`config.mk`:
```
export PLATFORM = asap7
export DESIGN_NAME = compute_seq
export DESIGN_NICKNAME = d
export VERILOG_FILES = /design/src/rtl/compute_seq.sv
export SDC_FILE = /design/constraint.sdc
export NUM_CORES = 1
export LEC_CHECK = 0
export ABC_AREA = 1
export BUFFER_PORTS_ARGS = -buffer_cell BUFx2_ASAP7_75t_R
export CORE_MARGIN = 1
export CORE_UTILIZATION = 45
export CORNER = TC
export DETAILED_ROUTE_END_ITERATION = 16
export PLACE_DENSITY = 0.72
export SLEW_MARGIN = 20
export SYNTH_ARGS = -nofsm -noshare
export SYNTH_HDL_FRONTEND = slang
export SYNTH_SLANG_ARGS = --single-unit
```
`constraint.sdc`:
```
# times in ps, capacitances in fF
create_clock -name clk -period 710 [get_ports clk]
set_input_delay 177.5 -clock clk [delete_from_list [all_inputs] [get_ports clk]]
set_output_delay 177.5 -clock clk [all_outputs]
set_load 5 [all_outputs]
```
`src/rtl/compute_seq.sv`:
```
// compute_seq: per-element transform r = 2*in1 + in0 + (in0 even ? 3 : -1),
// accumulated over a sequence of up to LEN elements (or until in_last),
// then presented as sum / max / count on a valid-ready output port.
module compute_seq #(
  parameter int WIDTH = 8,
  parameter int LEN   = 4,
  parameter int CW    = $clog2(LEN + 1)
) (
  input  logic             clk,
  input  logic             rst,
  input  logic             in_valid,
  output logic             in_ready,
  input  logic [WIDTH-1:0] in0,
  input  logic [WIDTH-1:0] in1,
  input  logic             in_last,
  output logic             out_valid,
  input  logic             out_ready,
  output logic [WIDTH-1:0] out_sum,
  output logic [WIDTH-1:0] out_max,
  output logic [CW-1:0]    out_count
);

  typedef enum logic [1:0] {
    IDLE = 2'd0,
    ACC  = 2'd1,
    HOLD = 2'd2
  } state_e;

  state_e           state_q, state_d;
  logic [WIDTH-1:0] acc_q, acc_d;
  logic [WIDTH-1:0] max_q, max_d;
  logic [CW-1:0]    cnt_q, cnt_d;

  logic             accept_s;
  logic [WIDTH-1:0] r_s;

  // Per-element result; every term is WIDTH bits so all additions wrap.
  function automatic logic [WIDTH-1:0] elem_r(input logic [WIDTH-1:0] a0,
                                              input logic [WIDTH-1:0] a1);
    logic [WIDTH-1:0] dbl;
    logic [WIDTH-1:0] adj;
    dbl = a1 << 1;
    adj = a0[0] ? {WIDTH{1'b1}} : WIDTH'(3);
    return dbl + a0 + adj;
  endfunction

  assign r_s      = elem_r(in0, in1);
  assign accept_s = in_valid && (state_q != HOLD);

  // Outputs decode directly from registered state, so they are glitch-free.
  assign in_ready  = (state_q != HOLD);
  assign out_valid = (state_q == HOLD);
  assign out_sum   = acc_q;
  assign out_max   = max_q;
  assign out_count = cnt_q;

  // Next-state and datapath update for the accumulate / hold sequencer.
  always_comb begin
    state_d = state_q;
    acc_d   = acc_q;
    max_d   = max_q;
    cnt_d   = cnt_q;
    case (state_q)
      IDLE: begin
        if (accept_s) begin
          acc_d = r_s;
          max_d = r_s;
          cnt_d = CW'(1);
          if (in_last || (LEN == 1)) begin
            state_d = HOLD;
          end else begin
            state_d = ACC;
          end
        end else begin
          state_d = IDLE;
        end
      end
      ACC: begin
        if (accept_s) begin
          acc_d = acc_q + r_s;
          max_d = (r_s > max_q) ? r_s : max_q;
          cnt_d = cnt_q + CW'(1);
          // cnt_q + 1 reaching LEN forces HOLD, so cnt never exceeds LEN.
          if (in_last || ((cnt_q + CW'(1)) == CW'(LEN))) begin
            state_d = HOLD;
          end else begin
            state_d = ACC;
          end
        end else begin
          state_d = ACC;
        end
      end
      HOLD: begin
        if (out_ready) begin
          state_d = IDLE;
          cnt_d   = '0;
        end else begin
          state_d = HOLD;
        end
      end
      default: begin
        state_d = IDLE;
        acc_d   = '0;
        max_d   = '0;
        cnt_d   = '0;
      end
    endcase
  end

  // State and accumulator registers; reset discards any partial or pending result.
  always_ff @(posedge clk or posedge rst) begin
    if (rst) begin
      state_q <= IDLE;
      acc_q   <= '0;
      max_q   <= '0;
      cnt_q   <= '0;
    end else begin
      state_q <= state_d;
      acc_q   <= acc_d;
      max_q   <= max_d;
      cnt_q   <= cnt_d;
    end
  end

endmodule

```
[Yosys cells after proc, flatten, opt, wreduce, memory -nomap -nowiden]
Cells that the tools add are included.
Word-level totals
  flip-flop bits (word level): 21
  bits of input ports: 21
  output and inout bits: 21
  logic and storage cells: 41
Cells by class
  $add $sub $neg: 4
  $lt $le $gt $ge: 1
  equal/unequal tests: 8
  multiplexer cells: 17
  bitwise gates (word level): 1
  reduce and logical (&&, ||, !) cells: 6
Operator list (number)
  case mux 8 bit (3 select lines): 2
  2-to-1 mux 8 bit: 5
  adder 8 bit: 3
  2-to-1 mux 2 bit: 5
  2-to-1 mux 3 bit: 3
  case mux 3 bit (3 select lines): 1
  > comparator 8 bit: 1
  != test 2 bit (second input constant): 4
  case mux 2 bit (3 select lines): 1
  AND reduction 3 bit: 2
  AND reduction 4 bit: 1
  adder 3 x 1 -> 3 bit (second input constant): 1
  equality test 3 bit (second input constant): 1
  equality test 2 x 1 -> 1 bit (second input constant): 1
  equality test 2 bit (second input constant): 1
  logical NOT 2 bit: 1
  != test 2 x 1 -> 1 bit (second input constant): 1
  logical AND 1 bit: 1
  logical OR 1 bit: 1
  inverter 1 bit: 1

[Longest topological paths before layout]
Gate-level depths: netlist (run 1).
  word-level depth: 6
  gate-level depth with buffers: 18
  mapped depth without buffers: 16

[Least setup slack after synthesis (run 1)]
No wires, ideal clock.
  path type: input to register
  from: input port in0[2]
  to: register acc_q[7] (netlist: out_sum[7])
  setup time: 22.8 ps
  data arrival time: 640.0 ps
  required time: 687.2 ps
  path slack: 47.2 ps
  cell stages on the path: 13
  buffers on the path: 0
  path through: FAx1 FAx1 INVx3 FAx1 INVx1 FAx1 FAx1 FAx1 FAx1 AOI21x1 OA21x2 OR2x2 AO32x1
Between the ends
  word-level cells in the longest chain between the ends: 5
  elaborated cells between the ends (all ways): 6
  those cells by class: 3 x add/sub; 3 x mux
RTL lines
  start: declaration: line 13  | input logic [WIDTH-1:0] in0,
  adder 8 bit * (2 in a row): line 44  | return dbl + a0 + adj;
  adder 8 bit: line 80  | acc_d = acc_q + r_s;
  2-to-1 mux 8 bit: line 79  | if (accept_s) begin
  case mux 8 bit (3 select lines) *: line 63  | case (state_q)
  end signal: assignment: line 114  | acc_q <= '0;
  end signal: assignment: line 119  | acc_q <= acc_d;
  end: declaration: line 30  | logic [WIDTH-1:0] acc_q, acc_d;
Mark *: on every way between the ends. The rest lies on a longest branch, timed or not. The select of a mux whose other input is x is not followed.
A chain may end at the register's enable or synchronous reset.

[Worst setup path after layout (run 1)]
  from: input port in0[0]
  to: register acc_q[7] (netlist: out_sum[7])
Between the ends
  word-level cells in the longest chain between the ends: 5
  elaborated cells between the ends (all ways): 7
  those cells by class: 3 x add/sub; 4 x mux
RTL lines (line)
  adder 8 bit / 2-to-1 mux 8 bit (equally long branches): 44, 43
  adder 8 bit *: 44
  adder 8 bit: 80
  2-to-1 mux 8 bit: 79
  case mux 8 bit (3 select lines) *: 63
Marked as above.

==> results.cfg, run 1 <==
[timing]
finalCriticalPeriod_ps = 655
skew_ps = 6.09
tns_ps = 0
worst_pin_slew_ps = 184
slew_headroom = 0.424
fmax_ghz = 1.53
hold_slack_ps = 56.6
finalSetupViolations = 0
setup_slack_ps = 55.0
rsz0062_at_grt = false
slew_violations = 0
fin_crit_sh = 0.923
final_hold_viol_count = 0

[outcome]
outcome = complete, no violations

[detailed_routing]
vias = 2206
dr.pass1.iters = 2
antenna_left = 0
drtIter0Drc = 36
routedWlPerCell_um = 1.49
remaining_drc_errors = 0
via_per_inst = 5.98
wl_um = 549

[clocking]
cts_max_level = 1
cts-buffers-inserted = 3
path_clk_slew_ps = 40
tritoncts = built
clock_latency_ps = 49
cts_setup_buffers = 0
holdBufCountCts = 0
cts_sinks = 21
cts_max_path_buffers = 2
root_buffer = BUFx2
post_cts_resized = 0

[synthesis]
ys_types = 33
yosysSeqAreaShare = 0.254
avgSynthCellArea_um2 = 0.126
ys_ff_latch = 21
yosysWarnings = 1
synthCells = 249
syn_area_um2 = 31.3

[global_routing]
grt_pass1_vias = 2155
grtUsageTotal = 0.0668
overflow = 0
grt_start_max_net_pins = 22
grt_first_pass_wirelength_um = 953

[setup_path]
critPathRequiredTime_ps = 740
cp_common_cell = FAx1
slowest_delay_ps = 107
endpoint_kind = flip-flop
cp_cell_sequence = BUFx2 -> BUFx3 -> FAx1 -> FAx1 -> INVx1 -> FAx1 -> FAx1 -> FAx1 -> FAx1 -> OA21x2 -> OR2x2 -> AO32x1
crit_arrival_ps = 685
start_kind = input pin
critical_path_peak_fanout = 9
crit_type = in2reg
crit_slowest_cell = FAx1

[die]
num_rows = 30
die_y_um = 10.3
core_area_um2 = 67.4
start_util = 0.465
die_w_um = 10.3
dieArea_um2 = 107
io-pin-count = 42

[power_and_ir_drop]
power_density_mw_per_mm2 = 9190
ir_worst_vdd_uv = 2050
leakage_nw = 22.3
p_total_w = 0.000337

[layout]
fin_cells = 369
nets = 343
multiInputGateArea_um2 = 20.1
areaGrowthSynthToFinish_pct = 17.2
seq_area_um2 = 7.96
drive_gt1_frac = 0.307
num-fill-cells = 410
antenna_cells = 0

[placement]
dpl_worst_slack_ps = -0.347
dpl.cell_count = 365
gp_congestion = 0.521
dp_hpwl_um = 460
numPortBuffers = 40

[worst_hold_path]
hp-class = reg2reg

[job]
drv_cap = 0
[stage by stage]
step	area (um^2)	utilization
global placement	36.3	0.539
finish	36.7	0.545
CTS	36.7	0.545
floorplan	32.2	-
global route	36.7	0.545
detailed placement	36.3	0.539
[path summary, 6_finish.rpt]
| path | startpoint | depth (start not counted) | end | slack [ps] |
|---|---|---|---|---|
| max in group asynchronous | rst | 2 | out_sum[3] | 507 |
| min reg2reg | out_sum[1] | 1 | out_sum[1] | 57 |
| max reg2reg | out_sum[1] | 14 | out_sum[7] | 248 |
| min | out_sum[1] | 1 | out_sum[1] | 57 |
| min in group asynchronous | rst | 2 | out_max[2] | 167 |
| max | in0[0] | 12 | out_sum[7] | 55 |
[state kept, by name (all words and copies together) (netlist names)]
name,count
state_q,2
out_count,3
out_max,8
out_sum,8
[cell families (layout without fill, tap and decap cells)]
logic type,after synthesis,in the layout,share of synthesized area
adders and majority gates,13,13,0.0824
and+or+nand+nor,72,72,0.224
DFF,21,21,0.254
buffers and inverters,58,98,0.101
AOI/OAI and AO/OA,68,68,0.254
xor gates and xnor gates,16,16,0.0824
other,1,21,0.00140
[layout by cell type, fill, tap and decap left out, types with 2 or more instances in the layout]
| cell | n |
|---|---|
| INVx1 | 46 |
| BUFx2 | 43 |
| NAND2x1 | 25 |
| OAI21x1 | 21 |
| DFFASRHQNx1 | 21 |
| TIEHIx1 | 21 |
| NOR2x1 | 17 |
| AOI21x1 | 17 |
| FAx1 | 12 |
| AND2x2 | 11 |
| XOR2x2 | 10 |
| AO21x1 | 7 |
| NOR2x2 | 6 |
| OA21x2 | 6 |
| AND3x1 | 6 |
| XNOR2x2 | 5 |
| NAND3x1 | 5 |
| AO22x1 | 4 |
| BUFx3 | 4 |
| INVx2 | 3 |
| AOI22x1 | 3 |
| AO21x2 | 2 |
| AOI211x1 | 2 |
| AO32x1 | 2 |
| AO221x1 | 2 |
[final cells by class]
cell class,instances,share of cell area
sequential,21,0.217
tap,60,0.0477
timing repair buffer,44,0.0890
clock buffer,4,0.0115
inverter,50,0.0616
tie,21,0.0250
multi-input combinational,169,0.548
[synth_stat cells]
cell type | number | area share
AO21x1 | 7 | 0.020
OAI22x1 | 1 | 0.0047
XOR2x2 | 10 | 0.051
INVx2 | 3 | 0.0056
AO221x1 | 2 | 0.0093
AO22x1 | 4 | 0.017
INVx3 | 1 | 0.0023
NAND2x1 | 25 | 0.070
NAND3x1 | 5 | 0.026
FAx1 | 12 | 0.078
XNOR2x1 | 1 | 0.0056
NOR2x1 | 17 | 0.047
OA211x2 | 1 | 0.0037
BUFx4f | 1 | 0.0037
AOI21x1 | 17 | 0.063
AOI22x1 | 3 | 0.014
MAJx2 | 1 | 0.0042
OR3x1 | 1 | 0.0028
XNOR2x2 | 5 | 0.026
OA21x2 | 6 | 0.020
AO32x1 | 2 | 0.0074
OR2x2 | 1 | 0.0028
AND2x2 | 11 | 0.031
AO21x2 | 2 | 0.0065
OAI21x1 | 21 | 0.078
AOI211x1 | 2 | 0.011
INVx1 | 46 | 0.064
BUFx2 | 3 | 0.0070
AND3x1 | 6 | 0.017
DFFASRHQNx1 | 21 | 0.25
NOR2x2 | 6 | 0.028
TIEHIx1 | 1 | 0.0014
BUFx6f | 4 | 0.019
[power by group]
group / leakage [nW] / internal [W] / switching, W / total (W)
Combinational: 18.3 / 0.0000942 / 0.000143 / 0.000237
Clock: 0.512 / 0.0000103 / 0.0000113 / 0.0000215
Sequential: 3.53 / 0.0000570 / 0.0000214 / 0.0000785
[metal layers]
metal	global-route usage	share of wire	wire length, um	up-vias
M1	-	-	-	861
M2	0.148	0.38	207	1191
M3	0.138	0.50	277	121
M4	0.0191	0.077	42	33
M5	0.0183	0.040	22	0
M6	0	0	0	0
M7	0	0	0	-
[worst max-delay path: cells and delay by family]
family	cells	cell delay (ps)
compound gates	2	58
buf+inv	3	81
simple gates	1	20
fa+ha+maj	6	346
No activity file was read; power rests on OpenSTA's default activity.
==> run 2, diff against run 1 <==
- CORE_MARGIN: 1 -> 2.5
- SLEW_MARGIN: 20 -> default
==> results.cfg, run 2 (synthesis results as in run 1) <==
[worst_hold_path]
holdPathStages = 1
hold_start = out_sum[1]
min_to = out_sum[1]
hp-class = reg2reg

[clocking]
cts-buffers-inserted = 3
cts_max_path_buffers = 2
path_clk_slew_ps = 37
clock_latency_ps = 49
tritoncts = built
post_cts_resized = 0
cts_max_level = 1
root_buffer = BUFx2
holdBufCountCts = 0
cts_sinks = 21
cts_setup_buffers = 0

[setup_path]
critical_path_peak_fanout = 9
crit_arrival_ps = 684
timing.rr.end = out_sum[7]
cp_top_family = adder cells
slowest_delay_ps = 106
endpoint_kind = flip-flop
crit_slowest_cell = FAx1
critPathBufInv = 3
reg2reg_depth = 14
cp_common_cell = FAx1
start_kind = input pin
ff2ff_setup_slack_ps = 251
crit_type = in2reg
critPathRequiredTime_ps = 742
timing.rr.start = out_sum[1]
cp_cell_sequence = BUFx2 -> BUFx3 -> FAx1 -> FAx1 -> AO21x1 -> NAND2x1 -> INVx1 -> FAx1 -> FAx1 -> FAx1 -> AOI21x1 -> OA21x2 -> OR2x2 -> AO32x1

[global_routing]
overflow = 0
grt_start_max_net_pins = 22
grt_first_pass_wirelength_um = 1070
grtUsageTotal = 0.0453
grt_pass1_vias = 2225

[outcome]
outcome = complete, no violations

[timing]
setup_slack_ps = 58.0
rsz0062_at_grt = false
final_hold_viol_count = 0
fin_crit_sh = 0.918
slew_violations = 0
skew_ps = 4.70
finalSetupViolations = 0
worst_pin_slew_ps = 179
hold_slack_ps = 56.5
slew_headroom = 0.441
finalCriticalPeriod_ps = 652
fmax_ghz = 1.53

[power_and_ir_drop]
leakage_nw = 22.1
power_density_mw_per_mm2 = 9140
ir_worst_vdd_uv = 1680

[job]
drv_cap = 0

[detailed_routing]
antenna_left = 0
remaining_drc_errors = 0
m4_length_um = 40
via_per_inst = 5.96
wl_m2_um = 212
routedWlPerCell_um = 1.69
route.m3.wl_um = 326
highest_layer = M5
drtIter0Drc = 46
dr.pass1.iters = 3
wl_um = 625
vias = 2199

[placement]
place_area_um2 = 36.3
dp_hpwl_um = 532
numPortBuffers = 40
gp_congestion = 0.543
dpl_worst_slack_ps = -8.29

[layout]
drive_gt1_frac = 0.307
final_common_cell = INVx1
areaGrowthSynthToFinish_pct = 16.8
nets = 343
antenna_cells = 0
final_cell_mix = INVx1, BUFx2, NAND2x1
utilization = 0.547
fin_area_um2 = 36.6

[die]
dieArea_um2 = 178
core_area_um2 = 66.9
io-pin-count = 42
die_w_um = 13.3
die_y_um = 13.3
num_rows = 30
start_util = 0.468
run 2: worst max-delay path by stage:
| stage | startpoint | endpoint | slack, ps | depth (start not counted) |
|---|---|---|---|---|
| CTS | in0[0] | out_sum[7] | 46 | 12 |
| floorplan | in0[2] | out_sum[7] | 47 | 13 |
| detailed placement | in0[0] | out_sum[7] | -8 | 12 |
| finish | in0[0] | out_sum[7] | 58 | 14 |
| global placement | in0[0] | out_sum[7] | 1 | 12 |
| global route | in0[0] | out_sum[7] | 22 | 13 |
run 2: cell type report:
class | count | area (um^2)
Multi-Input combinational cell | 169 | 20.1
Timing Repair Buffer | 44 | 3.27
Tie cell | 21 | 0.919
Sequential cell | 21 | 7.96
Clock buffer | 4 | 0.292
Fill cell | 404 | 30.3
Inverter | 50 | 2.26
Tap cell | 60 | 1.75
run 2: report_power, final:
| group | internal [W] | total [W] | switching (W) |
|---|---|---|---|
| logic | 0.0000942 | 0.000239 | 0.000145 |
| registers | 0.0000571 | 0.0000783 | 0.0000213 |
| clock network | 0.00000576 | 0.0000170 | 0.0000112 |
| total | 0.000157 | 0.000334 | 0.000177 |
run 2: stage by stage:
stage / std cells / total power (W) / setup TNS [ps]
floorplan: 269 / 0.000283 / 0
global placement: 365 / 0.000318 / 0
detailed placement: 365 / 0.000321 / -17.4
CTS: 369 / 0.000337 / 0
global route: 369 / 0.000352 / 0
finish: 369 / 0.000334 / 0
run 2: per-layer routing:
| layer | vias to the layer above | track usage |
|---|---|---|
| M7 | - | 0 |
| M6 | 0 | 0 |
| M5 | 0 | 0.0201 |
| M4 | 38 | 0.0149 |
| M3 | 92 | 0.0951 |
| M2 | 1208 | 0.0888 |
| M1 | 861 | - |
==> run 3, diff against run 2 <==
- CTS_BUF_LIST: default -> BUFx4_ASAP7_75t_R BUFx8_ASAP7_75t_R
==> results.cfg, run 3 (synthesis results as in run 1) <==
[outcome]
outcome = complete, no violations

[setup_path]
timing.rr.end = out_sum[7]
crit_type = in2reg
ff2ff_setup_slack_ps = 254
reg2reg_depth = 14
start_kind = input pin
critical_path_peak_fanout = 9
critPathRequiredTime_ps = 759
cp-startpoint = in0[0]
critPathCapture = out_sum[7]
crit_arrival_ps = 699
timing.rr.start = out_sum[1]
endpoint_kind = flip-flop

[die]
core_area_um2 = 66.9
io-pin-count = 42
num_rows = 30
die_w_um = 13.3
die_y_um = 13.3
dieArea_um2 = 178
start_util = 0.468

[layout]
seq_area_um2 = 7.96
multiInputGateArea_um2 = 20.1
nets = 343
num-fill-cells = 403
areaGrowthSynthToFinish_pct = 17.2
final_common_cell = INVx1
utilization = 0.548
antenna_cells = 0
fin_cells = 369
drive_gt1_frac = 0.307
final_cell_mix = INVx1, BUFx2, NAND2x1
fin_area_um2 = 36.7

[timing]
finalSetupViolations = 0
hold_slack_ps = 57.8
finalCriticalPeriod_ps = 650
fmax_ghz = 1.54
slew_headroom = 0.439
rsz0062_at_grt = false
final_hold_viol_count = 0
slew_violations = 0
skew_ps = 3.37
setup_slack_ps = 60.1
worst_pin_slew_ps = 179
fin_crit_sh = 0.915

[clocking]
path_clk_slew_ps = 24
holdBufCountCts = 0
post_cts_resized = 0
cts_max_level = 1
root_buffer = BUFx4
tritoncts = built
clock_latency_ps = 54
cts_max_path_buffers = 2
cts_sinks = 21
cts_setup_buffers = 0
cts-buffers-inserted = 3

[placement]
dpl_worst_slack_ps = -8.29
dpl.cell_count = 365
place_area_um2 = 36.3
dp_hpwl_um = 532
numPortBuffers = 40
gp_congestion = 0.543

[job]
drv_cap = 0

[power_and_ir_drop]
ir_worst_vdd_uv = 1790
power_density_mw_per_mm2 = 9230
leakage_nw = 22.3

[detailed_routing]
m4_length_um = 39
route.m3.wl_um = 326
dr.pass1.iters = 3
via_per_inst = 5.98
wl_m2_um = 211
drtIter0Drc = 57
vias = 2208
wl_um = 621
remaining_drc_errors = 0
routedWlPerCell_um = 1.68
antenna_left = 0

[global_routing]
grt_first_pass_wirelength_um = 1060
grt_start_max_net_pins = 22
overflow = 0
grt_pass1_vias = 2225
grtUsageTotal = 0.0449

[worst_hold_path]
hp-class = reg2reg
[run 3: cell types whose count changed in the layout (fill, tap and decap cells not counted)]
cell | previous run | this run
BUFx4 | 0 | 4
BUFx2 | 44 | 40
[run 3: cell type report]
cell class | instances | share of cell area
multi-input cells | 169 | 0.549
inverters | 50 | 0.0616
repair buffers | 44 | 0.0890
tie cells | 21 | 0.0250
flip-flops and latches | 21 | 0.217
clock buffers | 4 | 0.0111
well taps | 60 | 0.0477
[run 3: critical path, cell delays in order]
cell and delay, ps:
BUFx2 18, BUFx3 35, FAx1 106, FAx1 104, INVx1 28, FAx1 30, FAx1 35, FAx1 33
FAx1 39, AOI21x1 15, OA21x2 24, OR2x2 23, AO32x1 29
[run 3: worst min-delay path by stage]
stage / start / to / slack [ps] / cells after the start
floorplan: out_sum[4] / out_sum[4] / 56 / 1
global placement: out_sum[6] / out_sum[6] / 58 / 1
detailed placement: out_sum[6] / out_sum[6] / 58 / 1
CTS: out_sum[1] / out_sum[1] / 58 / 1
global route: out_sum[1] / out_sum[1] / 60 / 1
finish: out_sum[1] / out_sum[1] / 58 / 1
[run 3: report_power, final]
group	leakage, nW	switching, W	internal (W)	total [W]
Clock	0.477	0.0000110	0.0000102	0.0000211
Sequential	3.53	0.0000212	0.0000573	0.0000784
Combinational	18.3	0.000145	0.0000942	0.000239
[run 3: layer usage]
layer | share of wire | GRT usage | up-vias
M1 | - | - | 861
M2 | 0.34 | 0.0883 | 1210
M3 | 0.52 | 0.0954 | 99
M4 | 0.063 | 0.0149 | 38
M5 | 0.069 | 0.0181 | 0
M6 | 0 | 0 | 0
M7 | 0 | 0 | -
[run 3: through the flow]
step,total power (W),setup TNS (ps)
3_3_place_gp,0.000318,0
3_5_place_dp,0.000321,-17.4
2_1_floorplan,0.000283,0
5_1_grt,0.000357,0
6_report,0.000339,0
4_1_cts,0.000342,0
